File: src/rtl/commit_ctrl.sv
// commit_ctrl: in-order retirement controller sitting between the ROB head and
// the architectural state. Each cycle it looks at the ROB head and either
// retires it, releases a store to the LSQ, flushes on a branch mispredict or
// enters a trap on an exception.
//
// Ports
//   clk, reset         clock, synchronous active-high reset
//   rob_empty          ROB has no valid head
//   head_*             ROB head fields (ready, itype, tag, dest, value, branch
//                      outcome/target, pc, exception/mcause)
//   store_ack          LSQ wrote the head store to memory
//   store_fault        LSQ found the head store access illegal
//   rob_rd_en          dequeue the ROB head this cycle
//   illegal_access_e   tell the ROB to mark the head with mcause=2
//   rf_we/waddr/wdata  architectural register file write port
//   rf_wtag            retiring tag, clears matching rename entries
//   store_req          release the head store to the LSQ
//   flush              squash all speculative state
//   redirect_valid/pc  fetch redirect after a mispredict
//   trap_valid/mcause/mepc  trap entry request to the CSR unit
//   retired_count      free-running retired instruction counter
module commit_ctrl #(
    parameter int unsigned XLEN         = 32,
    parameter int unsigned ROB_IDX_W    = 4,
    parameter int unsigned FLUSH_CYCLES = 2
) (
    input  logic                 clk,
    input  logic                 reset,
    input  logic                 rob_empty,
    input  logic                 head_ready,
    input  logic [1:0]           head_itype,
    input  logic [ROB_IDX_W-1:0] head_rob_num,
    input  logic [4:0]           head_dest,
    input  logic [XLEN-1:0]      head_value,
    input  logic                 head_branch_mis,
    input  logic [XLEN-1:0]      head_target,
    input  logic [XLEN-1:0]      head_pc,
    input  logic                 head_exception,
    input  logic [7:0]           head_mcause,
    input  logic                 store_ack,
    input  logic                 store_fault,
    output logic                 rob_rd_en,
    output logic                 illegal_access_e,
    output logic                 rf_we,
    output logic [4:0]           rf_waddr,
    output logic [XLEN-1:0]      rf_wdata,
    output logic [ROB_IDX_W-1:0] rf_wtag,
    output logic                 store_req,
    output logic                 flush,
    output logic                 redirect_valid,
    output logic [XLEN-1:0]      redirect_pc,
    output logic                 trap_valid,
    output logic [7:0]           trap_mcause,
    output logic [XLEN-1:0]      trap_mepc,
    output logic [31:0]          retired_count
);

    localparam int unsigned CntW = $clog2(FLUSH_CYCLES + 1);
    localparam logic [CntW-1:0] FlushLoad = CntW'(FLUSH_CYCLES);

    typedef enum logic [1:0] {
        StRun,
        StStoreWait,
        StFlush
    } state_e;

    state_e            state_q, state_d;
    logic [CntW-1:0]   cnt_q, cnt_d;
    logic [31:0]       retired_count_q, retired_count_d;
    logic [XLEN-1:0]   redirect_pc_q, redirect_pc_d;
    logic              redirect_valid_q, redirect_valid_d;
    logic [7:0]        trap_mcause_q, trap_mcause_d;
    logic [XLEN-1:0]   trap_mepc_q, trap_mepc_d;
    logic              trap_valid_q, trap_valid_d;

    logic              rd_c;
    logic              rf_commit_c;
    logic              store_req_c;
    logic              illegal_c;
    logic              flush_c;

    always_comb begin
        state_d          = state_q;
        cnt_d            = cnt_q;
        redirect_pc_d    = redirect_pc_q;
        trap_mcause_d    = trap_mcause_q;
        trap_mepc_d      = trap_mepc_q;
        // Valid strobes only live for the first FLUSH cycle.
        redirect_valid_d = 1'b0;
        trap_valid_d     = 1'b0;
        rd_c             = 1'b0;
        rf_commit_c      = 1'b0;
        store_req_c      = 1'b0;
        illegal_c        = 1'b0;
        flush_c          = 1'b0;

        unique case (state_q)
            StRun: begin
                if (!rob_empty) begin
                    if (head_exception) begin
                        trap_mcause_d = head_mcause;
                        trap_mepc_d   = head_pc;
                        trap_valid_d  = 1'b1;
                        cnt_d         = FlushLoad;
                        state_d       = StFlush;
                    end else if (head_itype[1]) begin
                        if (head_ready) begin
                            rd_c        = 1'b1;
                            rf_commit_c = 1'b1;
                        end
                    end else if (head_itype[0]) begin
                        store_req_c = 1'b1;
                        state_d     = StStoreWait;
                    end else if (head_ready) begin
                        // Branches always retire; a mispredict also squashes.
                        rd_c = 1'b1;
                        if (head_branch_mis) begin
                            redirect_pc_d    = head_target;
                            redirect_valid_d = 1'b1;
                            cnt_d            = FlushLoad;
                            state_d          = StFlush;
                        end
                    end
                end
            end
            StStoreWait: begin
                store_req_c = 1'b1;
                if (store_fault) begin
                    // Fault wins over a simultaneous ack; head traps next cycle.
                    illegal_c = 1'b1;
                    state_d   = StRun;
                end else if (store_ack) begin
                    rd_c    = 1'b1;
                    state_d = StRun;
                end
            end
            StFlush: begin
                flush_c = 1'b1;
                cnt_d   = cnt_q - CntW'(1);
                if (cnt_q <= CntW'(1)) begin
                    state_d = StRun;
                end
            end
            default: begin
                state_d = StRun;
            end
        endcase
    end

    // Strobes are forced low while reset is held so nothing commits during reset.
    assign rob_rd_en        = rd_c & ~rob_empty & ~reset;
    assign rf_we            = rf_commit_c & (head_dest != 5'd0) & ~reset;
    assign rf_waddr         = (rf_commit_c && !reset) ? head_dest : 5'd0;
    assign rf_wdata         = (rf_commit_c && !reset) ? head_value : '0;
    assign rf_wtag          = (rf_commit_c && !reset) ? head_rob_num : '0;
    assign store_req        = store_req_c & ~reset;
    assign illegal_access_e = illegal_c & ~reset;
    assign flush            = flush_c & ~reset;
    assign redirect_valid   = redirect_valid_q & ~reset;
    assign trap_valid       = trap_valid_q & ~reset;
    assign redirect_pc      = redirect_pc_q;
    assign trap_mcause      = trap_mcause_q;
    assign trap_mepc        = trap_mepc_q;
    assign retired_count    = retired_count_q;

    assign retired_count_d  = retired_count_q + 32'(rob_rd_en);

    always_ff @(posedge clk) begin
        if (reset) begin
            state_q          <= StRun;
            cnt_q            <= '0;
            retired_count_q  <= '0;
            redirect_pc_q    <= '0;
            redirect_valid_q <= 1'b0;
            trap_mcause_q    <= '0;
            trap_mepc_q      <= '0;
            trap_valid_q     <= 1'b0;
        end else begin
            state_q          <= state_d;
            cnt_q            <= cnt_d;
            retired_count_q  <= retired_count_d;
            redirect_pc_q    <= redirect_pc_d;
            redirect_valid_q <= redirect_valid_d;
            trap_mcause_q    <= trap_mcause_d;
            trap_mepc_q      <= trap_mepc_d;
            trap_valid_q     <= trap_valid_d;
        end
    end

endmodule

File: config.mk
export PLATFORM = ihp-sg13g2
export DESIGN_NAME = commit_ctrl
export DESIGN_NICKNAME = d
export VERILOG_FILES = /design/src/rtl/commit_ctrl.sv
export SDC_FILE = /design/constraint.sdc
export NUM_CORES = 1
export LEC_CHECK = 0
export BUFFER_PORTS_ARGS = -buffer_cell sg13g2_buf_1
export CORE_ASPECT_RATIO = 1.4
export CORE_MARGIN = 20
export CORE_UTILIZATION = 53
export DETAILED_ROUTE_END_ITERATION = 6
export GPL_TIMING_DRIVEN = 0
export PLACE_DENSITY = 0.9
export SKIP_LAST_GASP = 1
export SLEW_MARGIN = 20
export SYNTH_ARGS = -nofsm -noshare
export SYNTH_HDL_FRONTEND = slang
export SYNTH_SLANG_ARGS = --single-unit
File: constraint.sdc
create_clock -name clk -period 3.8 [get_ports clk]
set_input_delay 0.57 -clock clk [delete_from_list [all_inputs] [get_ports clk]]
set_output_delay 0.57 -clock clk [all_outputs]
set_load 0.01 [all_outputs]
==> impl_metrics.ini, run 1 <==
[status]
status = finished with violations
violations = max-fanout violations

[sta]
drv_fanout = 1
relSlewSlack = 0.886
slew_violations = 0
fmax_mhz = 422
hold_viol = 0
fin_tns_setup_ns = 0
fin_crit_sh = 0.623
hold_slack_ns = 0.288
grt_setup_unrepaired = false
setup_viol = 0
worst_pin_slew_ns = 0.287
fin_crit_ns = 2.37
clock_skew_ns = 0.00552

[cts]
cts_tree = built
clock_path_buffers = 2
htreeDepth = 4
clk_latency_ns = 0.30
clk_pin_slew_ns = 0.03
clock_sinks = 110
cts-resized-gates = 0
cts_buffers = 17
hold_buffers = 0
postCtsSetupBuffers = 0
cts-root-buf = buf_8

[yosys]
yosys.area.top_type = dfrbpq_1
synth_area_per_cell_um2 = 16.0
netlist_area_mm2 = 0.0102
synthCells = 636
synth_most_common_cell = nand2_1
yosysWarnings = 1
synth-main-ff-cell = dfrbpq_1
synth_cell_type_count = 34
synth_top_cell_area_share = 0.530
seq_area_frac_synth = 0.530
ys_seq_elements = 110
synth_commonest_cells = 154 x nand2_1, 110 x dfrbpq_1, 97 x a21oi_1
synth.area.top_cells = dfrbpq_1 53%, nand2_1 11%, a21oi_1 8.7%, and2_1 5.2%, o21ai_1 2.2%

[setup_path]
path_max_fanout = 8
cp-start-kind = flip-flop
end_kind = output port
worstPathRequired_ns = 3.23
crit_type = flip-flop to output port
arrival_ns = 1.80

[layout]
diodes = 0
multi_input_area_mm2 = 0.00414
seqCellArea_mm2 = 0.00539
areaGrowthSynthToFinish_pct = 37.5
num-fill-cells = 854
fin_area_mm2 = 0.0140
nets = 1198
drive_above_1_share = 0.0474

[run]
cap_viol_max_count = 0

[grt]
track_usage = 0.112
grt_pass1_vias = 5460
grt_antenna_before_repair = 0
grt_max_degree = 17
grt_pass1_wl_mm = 39.5
grt.overflow.total = 0

[route]
drtAntennaViolNets = 0
drt-total-wl_mm = 26.7
drc_errors = 0
vias_per_cell = 5.27
drt_iter0_markers = 299
drtPass1Iterations = 5
routedWlPerCell_um = 24.8
num_vias = 5668

[power]
peakVddDrop_mv = 2.79
power.leakage_uw = 0.358
power_density_mw_per_mm2 = 193

[die]
core_mm2 = 0.0185
die_w_um = 157
ios = 275
dieHeight_um = 204
initial_core_util = 0.549
tapCellCount = 0
num_rows = 42
die-area_mm2 = 0.0320

[placed_design]
io_buffer_count = 272
place_congestion = 0.673
dpl-instance-area_mm2 = 0.0132
dp_hpwl_mm = 22.4

[min_path]
hold_path_class = flip-flop to flip-flop
[power breakdown]
part	total (uW)	internal, uW	switching (uW)
Clock	951	631	320
Combinational	138	52.5	85.7
Sequential	1610	1600	7.41
Total	2690	2280	413
[layer usage]
| layer | vias up | wire, um | global-route usage |
|---|---|---|---|
| Metal4 | 0 | 1250 | 0.00112 |
| Metal5 | - | 0 | 0 |
| Metal3 | 185 | 12000 | 0.173 |
| Metal2 | 2506 | 13500 | 0.285 |
| Metal1 | 2977 | - | - |
[critical path, cell delays in order (launching register included)]
cell	delay (ns)
dfrbpq_1	0.17
buf_4	0.07
buf_1	0.14
nor3_1	0.22
nand2_1	0.11
nor2_1	0.08
and2_1	0.12
buf_2	0.11
buf_2	0.10
buf_1	0.14
and2_1	0.13
buf_1	0.11
[worst paths after layout]
path	startpoint	end	slack (ns)	cells after the start
worst max register to register	state_q[1]$_SDFFE_PP0P_	retired_count[3]$_SDFF_PP0_	1.99	12
worst min register to register	redirect_pc[21]$_SDFFE_PP0P_	redirect_pc[21]$_SDFFE_PP0P_	0.29	2
worst max-delay path	state_q[1]$_SDFFE_PP0P_	rf_wdata[18]	1.43	11
worst min-delay path	redirect_pc[21]$_SDFFE_PP0P_	redirect_pc[21]$_SDFFE_PP0P_	0.29	2
[stage by stage]
step	setup slack (ns)	util	cells	power, uW
after detailed placement	1.47	0.713	1055	1760
final	1.43	0.755	1075	2690
after CTS	1.41	0.754	1074	2710
after global routing	1.24	0.755	1075	2760
after global placement	1.59	0.698	1017	1740
after floorplan	1.93	-	745	1680
[state kept, by name (all words and copies together), names as in the netlist]
name / flops
trap_valid_q: 1
cnt_q: 2
redirect_valid_q: 1
trap_mepc: 32
retired_count: 32
redirect_pc: 32
trap_mcause: 8
state_q: 2
[layout make-up]
| class | count | area share |
|---|---|---|
| plain buffers | 55 | 0.0404 |
| clock inverters | 2 | 0.000779 |
| multi-input cells | 457 | 0.296 |
| repair buffers | 311 | 0.161 |
| clock buffers | 17 | 0.0536 |
| flip-flops and latches | 110 | 0.386 |
| tie cells | 110 | 0.0571 |
| inverters | 13 | 0.00506 |
[logic make-up after synthesis]
logic type,Yosys count,synth area share
AOI/OAI and AO/OA,134,0.125
xor gates and xnor gates,4,0.00571
buffers and inverters,68,0.0625
and+or+nand+nor,315,0.269
DFF,110,0.530
muxes,4,0.00714
other,1,0.000714
[placed cells by master (no fill, tap or decap), drive strengths merged, types with 11 or more instances in the layout]
| cell type | count |
|---|---|
| a21oi | 101 |
| and2 | 58 |
| buf | 383 |
| dfrbpq | 110 |
| inv | 15 |
| nand2 | 154 |
| nand3 | 13 |
| nand4 | 16 |
| nor2 | 18 |
| nor2b | 13 |
| o21ai | 25 |
| or3 | 11 |
| tiehi | 110 |
(Power assumes the default switching activity.)
==> run 2, diff against run 1 <==
- CORE_UTILIZATION: 53 -> 44
- PLACE_DENSITY: 0.9 -> 0.8
- clock period: 3.8 -> 1.99 ns (I/O delays scaled with it)
==> impl_metrics.ini, run 2 (synthesized netlist as in run 1, its figures left out) <==
[grt]
grt_pass1_wl_mm = 40.4
grt_max_degree = 17
track_usage = 0.0995
grt_antenna_before_repair = 0
grt_pass1_vias = 5542
grt.overflow.total = 0

[setup_path]
path_common_cell = buf_2
r2r-start = state_q[1]$_SDFFE_PP0P_
crit_buf_inv = 6
path_max_fanout = 8
worstPathRequired_ns = 1.69
cp-start-kind = flip-flop
crit_type = flip-flop to output port
r2r-end = retired_count[9]$_SDFF_PP0_
path_delay_family = buffers and inverters
arrival_ns = 1.57
cp_num_cells = 11
end_kind = output port
rrSetupSlack_ns = 0.25
cpPeakStageDelay_ns = 0.17
crit_chain = buf_4 > buf_2 > nor3_2 > nand2_2 > nor2_2 > and2_2 > buf_2 > buf_2 > buf_2 > and2_1 > buf_1
ff2ff_path_depth = 12
slowest_stage = dfrbpq_1

[status]
status = finished with violations
violations = max-fanout violations

[power]
p_int_uw = 4360
p_comb_frac = 0.052
finalPower_uw = 5170
power_frac_seq = 0.593
peakVddDrop_mv = 9.21
power.switching_uw = 811
power_density_mw_per_mm2 = 369
power.leakage_uw = 0.580
pwr-share-clk = 0.356
swShare = 0.157

[layout]
areaGrowthSynthToFinish_pct = 37.8
diodes = 0
fin_area_mm2 = 0.0140
drive_above_1_share = 0.0558
layout_commonest_cell = buf_1
mostFrequentLayoutCells = 337 x buf_1, 153 x nand2_1, 110 x dfrbpq_1, 110 x tiehi, 97 x a21oi_1
num-fill-cells = 1207
nets = 1199

[route]
vias_per_cell = 5.16
drc_errors = 0
drtPass1Iterations = 4
drt-total-wl_mm = 27.5
drtAntennaViolNets = 0
drt_iter0_markers = 337
num_vias = 5553
routedWlPerCell_um = 25.6

[placed_design]
dp_hpwl_mm = 23.1
place_congestion = 0.649
dpl-instance-area_mm2 = 0.0132
io_buffer_count = 272

[cts]
cts_tree = built
clock_sinks = 110
hold_buffers = 0
cts_buffers = 17
cts-root-buf = buf_8
htreeDepth = 4
clock_path_buffers = 2
clk_pin_slew_ns = 0.03
clk_latency_ns = 0.30

[die]
die_w_um = 168
tapCellCount = 0
ios = 275
initial_core_util = 0.456
core_mm2 = 0.0223
dieHeight_um = 220
die-area_mm2 = 0.0370
num_rows = 46

[sta]
relSlewSlack = 0.886
fin_crit_sh = 0.941
slew_violations = 0
setup_viol = 0
fin_tns_setup_ns = 0
drv_fanout = 1
hold_viol = 0
fmax_mhz = 534
worst_pin_slew_ns = 0.286
fin_crit_ns = 1.87
clock_skew_ns = 0.00460

[min_path]
min_to = trap_mepc[28]$_SDFFE_PP0P_
holdPathStages = 3
hp-start = head_pc[28]
hold_path_class = input port to flip-flop

[run]
cap_viol_max_count = 0
==> run 2: cell types whose count changed in the layout (fill, tap and decap cells not counted) <==
cell / before / now
buf_1: 341 / 337
nor2_2: 1 / 2
nor3_1: 4 / 3
nor3_2: 0 / 1
and2_2: 0 / 1
and2_1: 58 / 57
buf_2: 12 / 17
nand2_1: 154 / 153
nand2_2: 0 / 1
nor2_1: 17 / 16
==> run 2: final cells by class <==
class / instances / area [um^2] / share of cell area
inverter: 13 / 70.8 / 0.00505
clock buffer: 17 / 749 / 0.0535
tie: 110 / 798 / 0.0570
sequential: 110 / 5390 / 0.385
buffer: 55 / 564 / 0.0403
multi-input combinational: 457 / 4150 / 0.296
timing repair buffer: 312 / 2270 / 0.162
clock inverter: 2 / 10.9 / 0.000777
==> run 2: power by group through the flow <==
stage / Sequential [uW] / Clock, uW / Combinational (uW)
3_5_place_dp: 3090 / 0 / 262
4_1_cts: 3060 / 1880 / 264
6_report: 3060 / 1840 / 267
5_1_grt: 3070 / 1950 / 300
2_1_floorplan: 3100 / 0 / 117
3_3_place_gp: 3090 / 0 / 244
==> run 2: repair_timing <==
item | 4_1_cts | 5_1_grt
pin swaps | 0 | 1
setup endpoints to repair | 32 | 32
setup buffers | 0 | 1
gates resized for setup | 6 | 3
==> run 2: how the worst max path moves through the flow <==
| stage | slack (ns) | from | to |
|---|---|---|---|
| 2_1_floorplan | 0.66 | head_exception | rf_waddr[0] |
| 3_3_place_gp | 0.29 | rob_empty | rf_wdata[22] |
| 3_5_place_dp | 0.02 | reset | retired_count[24]$_SDFF_PP0_ |
| 4_1_cts | 0.005 | state_q[1]$_SDFFE_PP0P_ | rf_wdata[22] |
| 5_1_grt | -0.004 | state_q[1]$_SDFFE_PP0P_ | rf_wdata[25] |
| 6_report | 0.12 | state_q[1]$_SDFFE_PP0P_ | rf_wdata[13] |
==> run 2: layer usage <==
| layer | routed length, um | global-route usage | share of wire | up-vias |
|---|---|---|---|---|
| Metal5 | 3 | 0 | 0.00011 | - |
| Metal4 | 830 | 0.000863 | 0.030 | 2 |
| Metal3 | 12900 | 0.159 | 0.47 | 123 |
| Metal2 | 13800 | 0.248 | 0.50 | 2453 |
| Metal1 | - | - | - | 2975 |
==> run 2: worst register-to-register path: stages (launching register included) <==
cell,delay [ns]
dfrbpq_1,0.17
buf_4,0.08
buf_2,0.12
nor2_2,0.09
and4_1,0.12
buf_1,0.09
o21ai_1,0.12
buf_4,0.13
buf_1,0.17
buf_4,0.15
buf_1,0.19
o21ai_1,0.12
a21oi_1,0.08
==> run 2: through the flow <==
step,worst slack (ns),utilization,instances,hold slack [ns]
6_report,0.118,0.629,1076,0.166
3_5_place_dp,0.0155,0.593,1056,0.283
3_3_place_gp,0.288,0.580,1017,0.280
5_1_grt,-0.00351,0.629,1076,0.143
2_1_floorplan,0.662,-,745,0.298
4_1_cts,0.00545,0.628,1075,0.146
==> run 3, diff against run 2 <==
- ABC_AREA: unset -> 1
- CORE_UTILIZATION: 44 -> 43
- SLEW_MARGIN: 20 -> 15
==> impl_metrics.ini, run 3 <==
[status]
status = finished with violations
violations = max-fanout violations, negative setup slack

[sta]
worst_pin_slew_ns = 0.266
slew_violations = 0
hold_viol = 0
setup_viol = 14
grt_setup_unrepaired = true
fin_crit_ns = 2.26
fin_ws_ns = -0.270
drv_fanout = 1
clock_skew_ns = 0.00338
hold_slack_ns = 0.170
relSlewSlack = 0.894
fmax_mhz = 442
fin_crit_sh = 1.14

[cts]
cts_tree = built
clock_path_buffers = 2
clk_latency_ns = 0.29
htreeDepth = 4
clock_sinks = 110
cts_buffers = 17
cts-root-buf = buf_8
clk_pin_slew_ns = 0.03

[setup_path]
end_kind = flip-flop
crit_type = flip-flop to flip-flop
slowest_stage = dfrbpq_1
arrival_ns = 2.43
rrSetupSlack_ns = -0.27
setup.worst_path.start = state_q[0]$_SDFFE_PP0P_
cpPeakStageDelay_ns = 0.18
path_max_fanout = 5
r2r-start = state_q[0]$_SDFFE_PP0P_
worstPathRequired_ns = 2.16
path_common_cell = nor3_2
cp-start-kind = flip-flop
crit_chain = buf_8 > nor3_2 > nand3_1 > nand2_2 > nand4_1 > nor3_2 > nand4_1 > buf_1 > nor3_2 > nand4_1 > nor3_2 > nand4_1 > buf_2 > nor3_2 > nand2_2 > nand2b_2 > nor2b_1

[power]
finalPower_uw = 5310
peakVddDrop_mv = 10.8
power_density_mw_per_mm2 = 393
power.leakage_uw = 0.538

[min_path]
hold_path_class = input port to flip-flop
hp-start = head_branch_mis

[die]
die_w_um = 164
die-area_mm2 = 0.0350
num_rows = 45
initial_core_util = 0.440
ios = 275
dieHeight_um = 213
tapCellCount = 0
core_mm2 = 0.0210

[layout]
diodes = 0
fin_area_mm2 = 0.0135
nets = 1183
mostFrequentLayoutCells = 377 x buf_1, 110 x dfrbpq_1, 110 x tiehi, 107 x inv_1, 81 x a21oi_1
drive_above_1_share = 0.0500
areaGrowthSynthToFinish_pct = 46.0
layout_commonest_cell = buf_1

[route]
drtAntennaViolNets = 0
drt_iter0_markers = 284
drt-total-wl_mm = 26.7
routedWlPerCell_um = 25.2
drc_errors = 0
num_vias = 5319
drtPass1Iterations = 4
vias_per_cell = 5.02

[yosys]
yosysWarnings = 1
synth.area.top_cells = dfrbpq_1 58%, a21oi_1 8.2%, o21ai_1 7.8%, inv_1 6.4%, nor2b_1 4.9%
synth-main-ff-cell = dfrbpq_1
yosys.area.top_type = dfrbpq_1
synth_top_cell_area_share = 0.584
synth_commonest_cells = 110 x dfrbpq_1, 109 x inv_1, 83 x a21oi_1
netlist_area_mm2 = 0.00923
synth_cell_type_count = 25
seq_area_frac_synth = 0.584
ys_seq_elements = 110
synth_area_per_cell_um2 = 15.8
synth_most_common_cell = dfrbpq_1
synthCells = 583

[run]
cap_viol_max_count = 0

[grt]
grt_pass1_vias = 5255
grt_max_degree = 17
track_usage = 0.102
grt_pass1_wl_mm = 39.0
grt.overflow.total = 0
grt_antenna_before_repair = 0

[placed_design]
dpl-instance-area_mm2 = 0.0123
io_buffer_count = 273
place_congestion = 0.528
dp_hpwl_mm = 21.7
[run 3: changes by cell type in the layout (fill, tap and decap cells not counted), moves of 11 or more]
cell	previous run	this run
a21oi_1	97	81
and2_1	57	3
buf_1	337	377
buf_2	17	3
inv_1	15	107
nand2_1	153	20
nor2b_1	13	49
nor3_1	3	21
nor3_2	1	12
o21ai_1	25	79
or3_1	11	0
[run 3: where the power goes]
group          switching [uW]  internal, uW
Clock                     626          1210
Combinational             214           141
Sequential               24.6          3090
Total                     865          4440
[run 3: routing by layer]
| metal | vias up | share of wire | routed length (um) | global-route usage |
|---|---|---|---|---|
| Metal1 | 2808 | - | - | - |
| Metal2 | 2376 | 0.57 | 15100 | 0.275 |
| Metal3 | 135 | 0.40 | 10600 | 0.144 |
| Metal4 | 0 | 0.037 | 982 | 0.00298 |
| Metal5 | - | 0 | 0 | 0 |
[run 3: logic make-up after synthesis]
family / after synthesis / share of synthesized area
other: 1 / 0.000786
XOR/XNOR: 2 / 0.00314
AND/OR/NAND/NOR: 162 / 0.157
flip-flops: 110 / 0.584
AO/OA/AOI/OAI: 165 / 0.163
buffers and inverters: 143 / 0.0929
[run 3: area by class of cell]
class / count / area (um^2)
Fill cell: 1103 / 7500
Inverter: 109 / 615
Timing Repair Buffer: 349 / 2550
Clock inverter: 2 / 10.9
Clock buffer: 17 / 749
Buffer: 34 / 301
Sequential cell: 110 / 5390
Multi-Input combinational cell: 329 / 3070
Tie cell: 110 / 798
[run 3: repair_timing]
| action | in CTS | in global routing |
|---|---|---|
| pin swaps | 15 | 20 |
| resized for setup | 8 | 19 |
| setup endpoints to repair | 16 | 24 |
| hold buffers | 0 | 0 |
| setup buffers | 52 | 18 |
[run 3: per-stage QoR]
stage                     worst slack [ns]  cells  utilization  TNS [ns]
after floorplan                     -0.263    692            -     -1.54
after detailed placement            -0.752    997        0.585     -8.03
after CTS                           -0.246   1067        0.641     -3.05
after global placement              -0.722    965        0.574     -7.35
after global routing                -0.429   1060        0.643     -5.09
final                               -0.270   1060        0.643     -2.69
[run 3: critical path: cells and delay by family (launching register included)]
kind | cells | cell delay (ns)
flops | 1 | 0.18
buf+inv | 3 | 0.31
simple gates | 14 | 1.65
[run 3: path summary, 6_finish.rpt]
kind | end | cells after the start
hold / removal | redirect_valid_q$_SDFF_PP0_ | 3
setup / recovery | retired_count[31]$_SDFF_PP0_ | 17
hold reg to reg | trap_mepc[29]$_SDFFE_PP0P_ | 2
setup reg to reg | retired_count[31]$_SDFF_PP0_ | 17
